===== src/rtl/ddr5_phy_read_gate_ctrl_if.sv =====
// Command-side inputs and gate/window outputs of the DDR5 PHY read gate controller.
// The master drives the CA/mode inputs; the slave returns the gate and window outputs.
interface ddr5_phy_read_gate_ctrl_if #(
    parameter int pNUM_RANK = 1
);
    logic                 enable_i;
    logic [13:0]          command_address_i;
    logic [pNUM_RANK-1:0] chip_select_i;
    logic [1:0]           burst_length_i;
    logic [2:0]           num_pre_cycle_i;
    logic                 num_post_cycle_i;
    logic                 dram_crc_en_i;
    logic [6:0]           read_latency_i;

    logic                 dqs_gate_o;
    logic                 rd_window_o;
    logic                 rd_burst_start_o;
    logic [pNUM_RANK-1:0] rd_rank_o;
    logic [2:0]           outstanding_o;
    logic                 overflow_o;

    modport master (
        output enable_i, command_address_i, chip_select_i, burst_length_i,
               num_pre_cycle_i, num_post_cycle_i, dram_crc_en_i, read_latency_i,
        input  dqs_gate_o, rd_window_o, rd_burst_start_o, rd_rank_o,
               outstanding_o, overflow_o
    );

    modport slave (
        input  enable_i, command_address_i, chip_select_i, burst_length_i,
               num_pre_cycle_i, num_post_cycle_i, dram_crc_en_i, read_latency_i,
        output dqs_gate_o, rd_window_o, rd_burst_start_o, rd_rank_o,
               outstanding_o, overflow_o
    );
endinterface


===== src/rtl/ddr5_phy_read_gate_ctrl.sv =====
// Tracks outstanding DDR5 reads in a small slot pool and generates the merged DQS
// receive gate, read data window and burst-start pulse from per-slot down-counters.
module ddr5_phy_read_gate_ctrl #(
    parameter int pNUM_RANK = 1,
    parameter int pNUM_SLOT = 4
) (
    input  logic                        clk_i,
    input  logic                        rst_i,
    ddr5_phy_read_gate_ctrl_if.slave    bus
);
    localparam int SW = (pNUM_SLOT > 1) ? $clog2(pNUM_SLOT) : 1;

    // dist_q counts down to the first data clock: 0 at T+RL, negative through the burst.
    logic [pNUM_SLOT-1:0]  busy_q;
    logic [pNUM_SLOT-1:0]  par_pend_q;
    logic signed [8:0]     dist_q   [pNUM_SLOT];
    logic [pNUM_RANK-1:0]  cs_q     [pNUM_SLOT];
    logic [4:0]            burst_q  [pNUM_SLOT];
    logic [4:0]            tail_q   [pNUM_SLOT];
    logic [2:0]            pre_q    [pNUM_SLOT];

    logic                  second_q;
    logic                  overflow_q;
    logic                  gate_q;
    logic                  win_q;
    logic                  start_q;
    logic [pNUM_RANK-1:0]  rank_q;
    logic [2:0]            outstanding_q;

    logic [4:0]            burst_clk;
    logic [2:0]            pre_clk;
    logic [1:0]            post_clk;
    logic                  detect;

    logic signed [8:0]     dist_nxt [pNUM_SLOT];
    logic [pNUM_SLOT-1:0]  slot_gate;
    logic [pNUM_SLOT-1:0]  slot_win;
    logic [pNUM_SLOT-1:0]  slot_start;
    logic [pNUM_SLOT-1:0]  slot_end;
    logic [pNUM_SLOT-1:0]  busy_nxt;
    logic                  have_free;
    logic [SW-1:0]         free_idx;
    logic                  accept;
    logic [2:0]            cnt_nxt;
    logic [pNUM_RANK-1:0]  rank_nxt;
    logic                  unused_ca;

    assign unused_ca = ^bus.command_address_i[13:5];

    always_comb begin
        case (bus.burst_length_i)
            2'b01:   burst_clk = 5'd4;
            2'b10:   burst_clk = 5'd16;
            default: burst_clk = 5'd8;
        endcase
        if (bus.dram_crc_en_i) burst_clk = burst_clk + 5'd1;

        case (bus.num_pre_cycle_i)
            3'b000:  pre_clk = 3'd1;
            3'b011:  pre_clk = 3'd3;
            3'b100:  pre_clk = 3'd4;
            default: pre_clk = 3'd2;
        endcase

        post_clk = bus.num_post_cycle_i ? 2'd2 : 2'd1;
    end

    // The cycle after an accepted read is its second CA cycle and never a new command.
    assign detect = bus.enable_i && !second_q && !(&bus.chip_select_i) &&
                    (bus.command_address_i[4:0] == 5'b01111);

    always_comb begin
        slot_gate  = '0;
        slot_win   = '0;
        slot_start = '0;
        slot_end   = '0;
        have_free  = 1'b0;
        free_idx   = '0;
        cnt_nxt    = '0;
        rank_nxt   = rank_q;
        for (int s = 0; s < pNUM_SLOT; s++) begin
            dist_nxt[s] = dist_q[s] - 9'sd1;
            if (busy_q[s]) begin
                slot_gate[s]  = (dist_nxt[s] <= $signed({6'd0, pre_q[s]})) &&
                                (dist_nxt[s] > -$signed({4'd0, tail_q[s]}));
                slot_win[s]   = (dist_nxt[s] <= 9'sd0) &&
                                (dist_nxt[s] > -$signed({4'd0, burst_q[s]}));
                slot_start[s] = (dist_nxt[s] == 9'sd0);
                slot_end[s]   = (dist_nxt[s] == -$signed({4'd0, tail_q[s]}));
            end
        end
        busy_nxt = busy_q & ~slot_end;
        for (int s = pNUM_SLOT - 1; s >= 0; s--) begin
            if (!busy_nxt[s]) begin
                have_free = 1'b1;
                free_idx  = SW'(s);
            end
            if (slot_start[s]) rank_nxt = cs_q[s];
        end
        accept = detect && have_free;
        if (accept) busy_nxt[free_idx] = 1'b1;
        for (int s = 0; s < pNUM_SLOT; s++) begin
            cnt_nxt = cnt_nxt + {2'b00, busy_nxt[s]};
        end
    end

    always_ff @(posedge clk_i) begin
        if (!rst_i) begin
            busy_q        <= '0;
            par_pend_q    <= '0;
            second_q      <= 1'b0;
            overflow_q    <= 1'b0;
            gate_q        <= 1'b0;
            win_q         <= 1'b0;
            start_q       <= 1'b0;
            rank_q        <= '0;
            outstanding_q <= '0;
            for (int s = 0; s < pNUM_SLOT; s++) begin
                dist_q[s]  <= '0;
                cs_q[s]    <= '0;
                burst_q[s] <= '0;
                tail_q[s]  <= '0;
                pre_q[s]   <= '0;
            end
        end else begin
            busy_q     <= busy_nxt;
            par_pend_q <= '0;
            for (int s = 0; s < pNUM_SLOT; s++) begin
                if (busy_q[s]) dist_q[s] <= dist_nxt[s];
                // Window shape comes from the second CA cycle, once BL is resolved.
                if (par_pend_q[s]) begin
                    burst_q[s] <= burst_clk;
                    tail_q[s]  <= burst_clk + {3'b000, post_clk};
                    pre_q[s]   <= pre_clk;
                end
            end
            if (accept) begin
                dist_q[free_idx]     <= $signed({2'b00, bus.read_latency_i});
                cs_q[free_idx]       <= bus.chip_select_i;
                par_pend_q[free_idx] <= 1'b1;
            end
            if (detect && !have_free) overflow_q <= 1'b1;
            second_q      <= accept;
            gate_q        <= |slot_gate;
            win_q         <= |slot_win;
            start_q       <= |slot_start;
            rank_q        <= rank_nxt;
            outstanding_q <= cnt_nxt;
        end
    end

    assign bus.dqs_gate_o       = gate_q;
    assign bus.rd_window_o      = win_q;
    assign bus.rd_burst_start_o = start_q;
    assign bus.rd_rank_o        = rank_q;
    assign bus.outstanding_o    = outstanding_q;
    assign bus.overflow_o       = overflow_q;
endmodule


===== src/flat_wrapper.sv =====
// flat-port wrapper written by rule: the top's interface ports become plain ports
module ddr5_phy_read_gate_ctrl_flat 
#(
    parameter int pNUM_RANK = 1,
    parameter int pNUM_SLOT = 4
)
  (clk_i, rst_i, bus_enable_i, bus_command_address_i, bus_chip_select_i, bus_burst_length_i, bus_num_pre_cycle_i, bus_num_post_cycle_i, bus_dram_crc_en_i, bus_read_latency_i, bus_dqs_gate_o, bus_rd_window_o, bus_rd_burst_start_o, bus_rd_rank_o, bus_outstanding_o, bus_overflow_o);
  ddr5_phy_read_gate_ctrl_if #(.pNUM_RANK(pNUM_RANK)) bus_i ();
  input  logic clk_i;
  input  logic rst_i;
  input wire logic [$bits(bus_i.enable_i)-1:0] bus_enable_i;
  input wire logic [$bits(bus_i.command_address_i)-1:0] bus_command_address_i;
  input wire logic [$bits(bus_i.chip_select_i)-1:0] bus_chip_select_i;
  input wire logic [$bits(bus_i.burst_length_i)-1:0] bus_burst_length_i;
  input wire logic [$bits(bus_i.num_pre_cycle_i)-1:0] bus_num_pre_cycle_i;
  input wire logic [$bits(bus_i.num_post_cycle_i)-1:0] bus_num_post_cycle_i;
  input wire logic [$bits(bus_i.dram_crc_en_i)-1:0] bus_dram_crc_en_i;
  input wire logic [$bits(bus_i.read_latency_i)-1:0] bus_read_latency_i;
  output wire logic [$bits(bus_i.dqs_gate_o)-1:0] bus_dqs_gate_o;
  output wire logic [$bits(bus_i.rd_window_o)-1:0] bus_rd_window_o;
  output wire logic [$bits(bus_i.rd_burst_start_o)-1:0] bus_rd_burst_start_o;
  output wire logic [$bits(bus_i.rd_rank_o)-1:0] bus_rd_rank_o;
  output wire logic [$bits(bus_i.outstanding_o)-1:0] bus_outstanding_o;
  output wire logic [$bits(bus_i.overflow_o)-1:0] bus_overflow_o;
  assign bus_i.enable_i = bus_enable_i;
  assign bus_i.command_address_i = bus_command_address_i;
  assign bus_i.chip_select_i = bus_chip_select_i;
  assign bus_i.burst_length_i = bus_burst_length_i;
  assign bus_i.num_pre_cycle_i = bus_num_pre_cycle_i;
  assign bus_i.num_post_cycle_i = bus_num_post_cycle_i;
  assign bus_i.dram_crc_en_i = bus_dram_crc_en_i;
  assign bus_i.read_latency_i = bus_read_latency_i;
  assign bus_dqs_gate_o = bus_i.dqs_gate_o;
  assign bus_rd_window_o = bus_i.rd_window_o;
  assign bus_rd_burst_start_o = bus_i.rd_burst_start_o;
  assign bus_rd_rank_o = bus_i.rd_rank_o;
  assign bus_outstanding_o = bus_i.outstanding_o;
  assign bus_overflow_o = bus_i.overflow_o;
  ddr5_phy_read_gate_ctrl #(.pNUM_RANK(pNUM_RANK), .pNUM_SLOT(pNUM_SLOT)) u_core (.clk_i(clk_i), .rst_i(rst_i), .bus(bus_i));
endmodule

===== config.mk =====
export PLATFORM = ihp-sg13g2
export DESIGN_NAME = ddr5_phy_read_gate_ctrl_flat
export DESIGN_NICKNAME = d
export VERILOG_FILES = /design/src/rtl/ddr5_phy_read_gate_ctrl_if.sv /design/src/rtl/ddr5_phy_read_gate_ctrl.sv /design/src/flat_wrapper.sv
export SDC_FILE = /design/constraint.sdc
export NUM_CORES = 1
export LEC_CHECK = 0
export BUFFER_PORTS_ARGS = -buffer_cell sg13g2_buf_4
export CAP_MARGIN = 20
export CELL_PAD_IN_SITES_DETAIL_PLACEMENT = 0
export CELL_PAD_IN_SITES_GLOBAL_PLACEMENT = 1
export CORE_ASPECT_RATIO = 0.7
export CORE_MARGIN = 35
export CORE_UTILIZATION = 40
export DETAILED_ROUTE_END_ITERATION = 6
export PLACE_DENSITY = 0.67
export SLEW_MARGIN = 30
export SYNTH_ARGS = -nofsm -noshare
export SYNTH_HDL_FRONTEND = slang
export SYNTH_SLANG_ARGS = --single-unit

===== constraint.sdc =====
create_clock -name clk_i -period 4.15 [get_ports clk_i]
set_input_delay 0.415 -clock clk_i [delete_from_list [all_inputs] [get_ports clk_i]]
set_output_delay 0.415 -clock clk_i [all_outputs]
set_load 0.05 [all_outputs]

* Yosys cells after proc, flatten, opt, wreduce, memory -nomap -nowiden *
Memory sizes are Yosys's and may differ from the RTL's.
Index checks and enable logic that the tools add are counted.

storage, ports and cells
  output and inout port bits = 8
  memories kept = 5
  input port bits = 32
  logic and storage cells = 187
  register bits after elaboration = 17
  memory bits (writable) = 92

cells by class
  order comparisons = 18
  add/sub/neg operators = 17
  reduce and logical (&&, ||, !) cells = 28
  equality and inequality tests = 9
  muxes and demuxes = 82
  bitwise operators = 19

memories
  memory          depth  bits a word  read ports  clocked after Yosys merged registers in  write ports  line                           source
  u_core.dist_q   4      9            4           0                                        5            ddr5_phy_read_gate_ctrl.sv:16  logic signed [8:0] dist_q [pNUM_SLOT];
  u_core.burst_q  4      5            4           0                                        4            ddr5_phy_read_gate_ctrl.sv:18  logic [4:0] burst_q [pNUM_SLOT];
  u_core.tail_q   4      5            4           0                                        4            ddr5_phy_read_gate_ctrl.sv:19  logic [4:0] tail_q [pNUM_SLOT];
  u_core.pre_q    4      3            4           0                                        4            ddr5_phy_read_gate_ctrl.sv:20  logic [2:0] pre_q [pNUM_SLOT];
  u_core.cs_q     4      1            4           0                                        4            ddr5_phy_read_gate_ctrl.sv:17  logic [pNUM_RANK-1:0] cs_q [pNUM_SLOT];

operators by type and width
  kind                 number
  $gt 9x9->1           8
  $neg 5->9            8
  $mux 1               55
  $mux 5               9
  $eq 9x9->1           4
  $le 9x1->1 const B   4
  $le 9x4->1           4
  $logic_not 9->1      4
  $mux 9               4
  $sub 9x2->9 const B  4
  $or 1x1->1           16
  $logic_and 1x1->1    14
  $mux 2               6
  $mux 3               4
  $reduce_or 4->1      3
  $pmux 5 s2           1
  $pmux 3 s3           1
  $add 3x1->3          2
  $add 5x1->5 const B  1
  $add 5x2->5          1
  $eq 5x4->1 const B   1
  $and 4x4->4          1
  $mux 4               1
  $not 4->4            1
  14 further kinds     16

* Longest topological paths before layout *
Gate-level depths: netlist of run 1.
An unclocked memory read counts as a cell.

  depth after elaboration = 19
  mapped depth = 15
  mapped depth without buffers = 9

* Least setup slack after synthesis of run 1 *
OpenSTA, ideal clock, no wires.

  kind = register -> register
  start point = memory u_core.dist_q[0][3]
  end point = memory u_core.dist_q[3][0]
  setup time = 126 ps
  buffers on the path = 5
  slack = 2101 ps
  data arrival time = 1923 ps
  period minus slack after synthesis = 2049 ps
  stages on the path, launching flop included = 15
  data required time = 4024 ps
  cells stage by stage = dfrbpq_1 > buf_16 > nor4_2 > xnor2_1 > mux2_1 > mux2_2 > and3_1 > buf_8 > nor2_1 > buf_4 > nand4_1 > buf_4 > buf_8 > nor2_1 > nor3_1

RTL lines
  what             line
  start, declared  ddr5_phy_read_gate_ctrl.sv:16

==> results.py, run 1 <==
metrics = {
    "drt": {
        "routed_wire_length_per_instance_um": 27.0,
        "number_of_search_and_repair_iterations_in_the_first_detailed_routing_pass": 4,
        "drt-initial-drc-count": 358,
        "routed_wire_length_mm": 32.3,
        "routed_via_density": 6.26,
        "detail_route.drc_violations": 0,
        "vias": 7490,
        "ant_nets": 0,
    },
    "synthesis": {
        "netlist_top_cells_count": "nor2_1, o21ai_1, a21oi_1",
        "dominantRegCellSynth": "dfrbpq_1",
        "synth_area_um2": 13900,
        "ys_ff_latch": 92,
        "synthMostInstantiatedCell": "nor2_1",
        "synth_top_area_share_pct": 32.4,
        "yosysWarnings": 1,
        "synthesis.area_per_instance_um2": 12.7,
        "synth.top_cells.by_area": "dfrbpq_1, o21ai_1, a21oi_1, nor2_1, buf_1",
        "post-synth-top-area-cell": "dfrbpq_1",
        "postSynthCellCount": 1094,
        "number_of_distinct_library_cells_after_synthesis": 35,
        "synth_seq_area_share_pct": 32.4,
    },
    "grt": {
        "grt_antenna_before_repair": 0,
        "grt_max_degree": 17,
        "globalRouteOverflowTotal": 0,
        "first_global_vias": 7576,
        "groute.usage.overall_pct": 6.37,
        "grt_first_pass_wirelength_mm": 49.3,
    },
    "final_layout": {
        "postLayoutCoreUtil_pct": 45.6,
        "layout.nets": 1226,
        "ff_latch_area_um2": 4510,
        "n_fill_cell": 2102,
        "post_route_cells_drive_above_1_share_pct": 4.93,
        "num_antenna_cells": 0,
        "area_growth_syn_to_layout_pct": 10.3,
        "multi_input_comb_area_um2": 8150,
    },
    "power_and_ir_drop": {
        "power.ir.vdd_worst_mv": 3.29,
        "p_leak_nw": 1200,
        "power_density_nw_per_um2": 155,
        "power.total_mw": 2.38,
    },
    "placement": {
        "place_ws_ns": 1.56,
        "buffer_ports.inserted": 30,
        "gpl.final_weighted_congestion": 0.493,
        "detailedPlacementHpwl_mm": 25.3,
    },
    "floorplan": {
        "die_height_um": 226,
        "core_area_um2": 33700,
        "num_io_pins": 40,
        "floorplan.die.width_um": 293,
        "initial_core_util_pct": 41.3,
        "well_tap_count": 0,
        "num_rows": 40,
        "fp.dieArea_um2": 66200,
    },
    "min_path": {
        "hp-start": "u_core.cs_q[2]",
        "holdPathEnd": "u_core.cs_q[2]",
        "hold_class": "reg -> reg",
        "hold-path-cell-count": 2,
    },
    "timing": {
        "slew_headroom_pct": 71.6,
        "sum_of_negative_setup_slack_ns": 0,
        "fin_hold_viols": 0,
        "worst_clock_skew_ns": 0.0121,
        "rsz0062_at_grt": "no",
        "max_fanout_violation_count": 1,
        "period_needed_ns": 2.58,
        "fmax_mhz": 388,
        "timing_worst_slew_pin_value_ns": 0.712,
        "fin_worst_hold_slack_ns": 0.276,
        "setup_viol": 0,
        "period_share_pct": 62.1,
        "maxSlewViolCount": 0,
        "setup_slack_ns": 1.57,
    },
    "clock_tree": {
        "cts-buffers-inserted": 17,
        "cts_setup_buffers": 0,
        "cts.sinks": 92,
        "post_cts.resized_instances": 0,
        "tritoncts": "done",
        "postCtsHoldBufs": 0,
        "cts.reportedPaths.clkPinSlew_ns": 0.03,
        "clock_network_latency_to_the_later_pin_of_the_worst_skew_pair_ns": 0.31,
        "clock_tree.htree_level_count": 4,
        "cts-root-to-sink-buffers": 2,
        "clock_tree.root_cell": "buf_8",
    },
    "worst_setup_path": {
        "timing.rr.start": "u_core.dist_q[0][2]",
        "cp.required_ns": 4.32,
        "critical_path_arrival_ns": 2.75,
        "path_class": "reg -> reg",
        "critical_path.reg2reg.endpoint": "u_core.dist_q[1][3]",
        "r2r.worst_path.cells": 8,
        "critPathMaxFanout": 8,
        "end_kind": "flop",
        "reg2reg_slack_ns": 1.57,
        "critPathLaunchType": "flop",
    },
    "outcome": {
        "failing_checks": "fanout limit",
        "run_status": "finished with violations",
    },
    "run": {
        "drv_cap": 0,
    },
}
[cell families (layout without fill, tap and decap cells)]
kind of cell | count (synthesis) | count (layout) | synth area share (%)
and+or+nand+nor | 491 | 491 | 31.7
xor gates and xnor gates | 45 | 45 | 4.70
AOI/OAI and AO/OA | 287 | 287 | 20.3
muxes | 14 | 14 | 1.84
buffers and inverters | 164 | 175 | 8.94
DFF | 92 | 92 | 32.4
other | 1 | 92 | 0.0522
[cell usage in the layout, fill, tap and decap left out, types with 33 or more instances in the layout]
| cell | instances |
|---|---|
| o21ai_1 | 119 |
| tiehi | 92 |
| and2_1 | 37 |
| buf_1 | 74 |
| dfrbpq_1 | 92 |
| nand2_1 | 87 |
| xnor2_1 | 35 |
| nor3_1 | 46 |
| inv_1 | 54 |
| nor2_1 | 128 |
| a21oi_1 | 103 |
| nand3_1 | 33 |
[flip-flops by register name, indices dropped and copies added (netlist names)]
register / cells
u_core.dist_q: 36
u_core.burst_q: 12
u_core.pre_q: 12
u_core.tail_q: 12
u_core.busy_q: 4
u_core.par_pend_q: 4
u_core.bus.outstanding_o: 3
u_core.cs_q: 3
u_core.bus.dqs_gate_o: 1
u_core.bus.overflow_o: 1
u_core.bus.rd_burst_start_o: 1
u_core.bus.rd_rank_o: 1
u_core.bus.rd_window_o: 1
u_core.second_q: 1
[worst max-delay path by stage]
stage	startpoint	cells after the start	to	slack (ns)
finish	u_core.dist_q[0][2]	8	u_core.dist_q[1][3]	1.57
global route	u_core.dist_q[1][1]	10	u_core.dist_q[3][0]	1.23
CTS	u_core.dist_q[1][1]	11	u_core.dist_q[3][0]	1.54
detailed placement	u_core.dist_q[0][2]	8	u_core.dist_q[1][3]	1.56
global placement	u_core.dist_q[0][2]	8	u_core.dist_q[1][3]	1.54
floorplan	u_core.dist_q[0][3]	14	u_core.dist_q[3][0]	2.10
[area by class of cell]
type	instances	share of cell area [%]
Sequential cell	92	29.4
Clock buffer	17	4.88
Multi-Input combinational cell	837	53.1
Inverter	50	1.77
Timing Repair Buffer	104	6.34
Tie cell	92	4.35
Clock inverter	4	0.142
[metrics by stage]
step                      area [um2]  std cells
after floorplan                14600       1185
after global placement         14600       1175
after detailed placement       14600       1175
after CTS                      15300       1196
after global routing           15300       1196
final                          15300       1196
[critical path: stages, from the launching register on]
cell	delay (ns)
dfrbpq_1	0.25
nor4_2	0.34
xnor2_1	0.41
mux2_1	0.24
mux2_2	0.15
and3_1	0.17
nor4_1	0.61
a22oi_1	0.20
o21ai_1	0.08
[per-layer routing]
layer | vias up | track usage [%] | routed length (um)
Metal4 | 2 | 0 | 527
Metal5 | - | 0.0415 | 58
Metal2 | 3419 | 12.9 | 14600
Metal1 | 3945 | - | -
Metal3 | 124 | 12.5 | 17100
[report_power, final]
group	internal (mW)	switching (mW)	total, mW
Combinational	0.113	0.164	0.277
Clock	0.580	0.290	0.871
Sequential	1.22	0.00969	1.23
Power figures use the tool's default switching activity.
==> run 2: changes to the inputs <==
Settings changed: ABC_AREA set to 1, PLACE_DENSITY 0.67 to 0.71.
Clock period 4.15 ns to 2.1 ns, I/O delays scaled along.
==> run 2 against run 1 <==
Compared with the run above:
- the flow still finishes with violations (fanout limit)
- critical path type unchanged
- largest cell class unchanged
- non-clock buffer count grew 73
- worst hold slack lost 0.16 ns
- first-iteration DRC count shrank 18%
- synthesized area shrank 18%
- sequential cell count is the same
- combinational power shrank 45%
- largest power group unchanged
- setup slack lost 1.5 ns
- maximum frequency grew 25%
==> results.py, run 2 <==
metrics = {
    "final_layout": {
        "layout.nets": 1186,
        "most_common_cell_after_layout_fill_and_taps_aside": "nand2_1",
        "largest_register_ffs": 36,
        "layoutNonFillerInstCount": 1156,
        "area_growth_syn_to_layout_pct": 25.0,
        "most-common-layout-cells": "nand2_1, buf_1, inv_1",
        "post_route_cells_drive_above_1_share_pct": 11.7,
        "non_filler_cell_area_final_um2": 14300,
        "n_fill_cell": 1695,
        "largest_register": "u_core.dist_q",
        "num_antenna_cells": 0,
    },
    "power_and_ir_drop": {
        "seqPwrFrac_pct": 55.9,
        "power.ir.vdd_worst_mv": 7.21,
        "p_leak_nw": 875,
        "switching_portion_of_total_power_pct": 16.0,
        "clock_power_share_pct": 40.5,
        "share_comb_of_total_power_pct": 3.6,
        "power_switching_mw": 0.680,
        "cellInternalPower_mw": 3.57,
        "power_density_nw_per_um2": 298,
    },
    "placement": {
        "placedInstanceArea_um2": 13000,
        "gpl.final_weighted_congestion": 0.462,
        "buffer_ports.inserted": 30,
        "place_ws_ns": -0.0666,
        "instance_count_after_placement_with_tap_cells_included": 1094,
        "detailedPlacementHpwl_mm": 21.1,
    },
    "min_path": {
        "hold_class": "in -> reg",
        "hp-start": "rst_i",
    },
    "floorplan": {
        "die_height_um": 211,
        "num_rows": 36,
        "initial_core_util_pct": 41.7,
        "well_tap_count": 0,
        "num_io_pins": 40,
        "core_area_um2": 27400,
        "fp.dieArea_um2": 57500,
        "floorplan.die.width_um": 272,
    },
    "clock_tree": {
        "clock_tree.root_cell": "buf_8",
        "clock_tree.htree_level_count": 4,
        "cts.sinks": 92,
        "postCtsHoldBufs": 0,
        "cts.reportedPaths.clkPinSlew_ns": 0.03,
        "tritoncts": "done",
        "clock_network_latency_to_the_later_pin_of_the_worst_skew_pair_ns": 0.31,
        "cts-buffers-inserted": 17,
        "cts-root-to-sink-buffers": 2,
    },
    "synthesis": {
        "ys_ff_latch": 92,
        "synth_compound_area_share_pct": 13.7,
        "synth_seq_area_share_pct": 39.4,
        "synthMostInstantiatedCell": "nand2_1",
        "yosysWarnings": 1,
        "post_synthesis_share_of_cell_area_spent_on_and_or_nand_and_nor_gates_pct": 34.0,
        "netlist_top_cells_count": "nand2_1, inv_1, nor2_1",
        "postSynthCellCount": 887,
        "dominantRegCellSynth": "dfrbpq_1",
        "yosys-mux-area-fraction_pct": 0,
        "synth.top_cells.by_area": "dfrbpq_1, nand2_1, o21ai_1, nor2_1, inv_1",
        "synth_area_um2": 11400,
        "synthesis.area_per_instance_um2": 12.9,
        "number_of_distinct_library_cells_after_synthesis": 34,
        "synth_top_area_share_pct": 39.4,
        "largest_family_of_logic_cells_by_synthesized_area": "simple AND/OR/NAND/NOR gates",
        "post_synth_xor_area_fraction_pct": 4.95,
        "post-synth-top-area-cell": "dfrbpq_1",
    },
    "worst_setup_path": {
        "critical_path_arrival_ns": 2.24,
        "timing.rr.start": "u_core.dist_q[0][1]",
        "cp.required_ns": 2.29,
        "reg2reg_slack_ns": 0.05,
        "end_kind": "flop",
        "critPathLaunchType": "flop",
        "critPathMaxFanout": 8,
        "path_class": "reg -> reg",
        "critPathLaunch": "u_core.dist_q[0][1]",
    },
    "outcome": {
        "run_status": "finished with violations",
        "failing_checks": "fanout limit",
    },
    "drt": {
        "ant_nets": 0,
        "vias": 6290,
        "number_of_search_and_repair_iterations_in_the_first_detailed_routing_pass": 4,
        "detail_route.drc_violations": 0,
        "drt-initial-drc-count": 292,
        "routed_wire_length_per_instance_um": 23.1,
        "routed_via_density": 5.44,
        "routed_wire_length_mm": 26.7,
    },
    "timing": {
        "sum_of_negative_setup_slack_ns": 0,
        "period_needed_ns": 2.05,
        "setup_viol": 0,
        "maxSlewViolCount": 0,
        "period_share_pct": 97.8,
        "setup_slack_ns": 0.0460,
        "slew_headroom_pct": 83.1,
        "timing_worst_slew_pin_value_ns": 0.423,
        "worst_clock_skew_ns": 0.00717,
        "fmax_mhz": 487,
        "fin_hold_viols": 0,
        "max_fanout_violation_count": 1,
        "rsz0062_at_grt": "yes",
    },
    "grt": {
        "grt_antenna_before_repair": 0,
        "grt_max_degree": 17,
        "grt_first_pass_wirelength_mm": 40.5,
        "first_global_vias": 6443,
        "globalRouteOverflowTotal": 0,
        "groute.usage.overall_pct": 6.12,
    },
    "run": {
        "drv_cap": 0,
    },
}
[run 2: cell types whose count changed in the layout (fill, tap and decap cells not counted), sizes merged, moves of 14 or more]
cell   before  now
o21ai     119   90
nand2      87  213
nor4       34   12
nor2      128  111
nor2b      30   11
and2       37   11
a21oi     105   30
mux2       14    0
nand3      33   61
buf       121  194
nor3       49   13
inv        54  113
[run 2: final timing paths]
check	to	cells after the start
worst min-delay path	u_core.bus.outstanding_o[1]	3
worst max-delay path	u_core.dist_q[3][2]	19
worst min register to register	u_core.cs_q[2]	1
worst max register to register	u_core.dist_q[3][2]	19
[run 2: power groups by stage]
stage | clock (mW) | sequential (mW) | combinational [mW]
2_1_floorplan | 0 | 2.40 | 0.0760
4_1_cts | 1.75 | 2.38 | 0.140
5_1_grt | 1.82 | 2.37 | 0.170
3_3_place_gp | 0 | 2.40 | 0.140
3_5_place_dp | 0 | 2.40 | 0.140
6_report | 1.72 | 2.38 | 0.153
[run 2: cell families after synthesis]
kind of cell / count (synthesis)
flip-flops: 92
AND/OR/NAND/NOR: 467
AO/OA/AOI/OAI: 159
XOR/XNOR: 39
buffers and inverters: 129
other: 1
[run 2: layout make-up]
| type | instances | area (um2) | area share (%) |
|---|---|---|---|
| timing repair buffer | 177 | 1620 | 11.3 |
| clock inverter | 4 | 21.8 | 0.152 |
| sequential | 92 | 4510 | 31.6 |
| clock buffer | 17 | 749 | 5.24 |
| inverter | 109 | 615 | 4.30 |
| multi-input combinational | 665 | 6110 | 42.7 |
| tie | 92 | 668 | 4.67 |
[run 2: worst max-delay path, cell delays in order, from the launching register on]
cell and delay [ns]:
dfrbpq_2 0.19, nor2_2 0.10, buf_8 0.10, nand4_1 0.19, nand2_1 0.11, nand2_2 0.07
buf_1 0.08, nand2_2 0.04, inv_1 0.04, nor2_2 0.07, nor2_2 0.06, nand2_2 0.04
nand3_1 0.09, buf_4 0.12, nor2b_2 0.11, buf_2 0.13, nand2_2 0.07, nor2_2 0.16
a22oi_1 0.12, nand2_1 0.05
[run 2: stage by stage]
| step | util, % | hold WS [ns] | total power, mW |
|---|---|---|---|
| floorplan | - | 0.261 | 2.47 |
| global placement | 47.5 | 0.274 | 2.54 |
| detailed placement | 47.5 | 0.276 | 2.54 |
| CTS | 50.4 | 0.106 | 4.27 |
| global route | 52.1 | 0.116 | 4.37 |
| finish | 52.1 | 0.117 | 4.25 |
[run 2: timing repair]
item                                   in CTS  in global routing
gates resized for setup                     0                 38
setup buffers                               3                 39
endpoints found under the hold margin       0                  0
pin swaps                                   1                 34
setup endpoints to repair                  10                 39
[run 2: per-layer routing]
metal   track usage [%]  vias up  routed length (um)
Metal1                -     3430                   -
Metal2             13.5     2784               13300
Metal3             11.1       76               13000
Metal4                0        0                 420
Metal5                0        -                   0
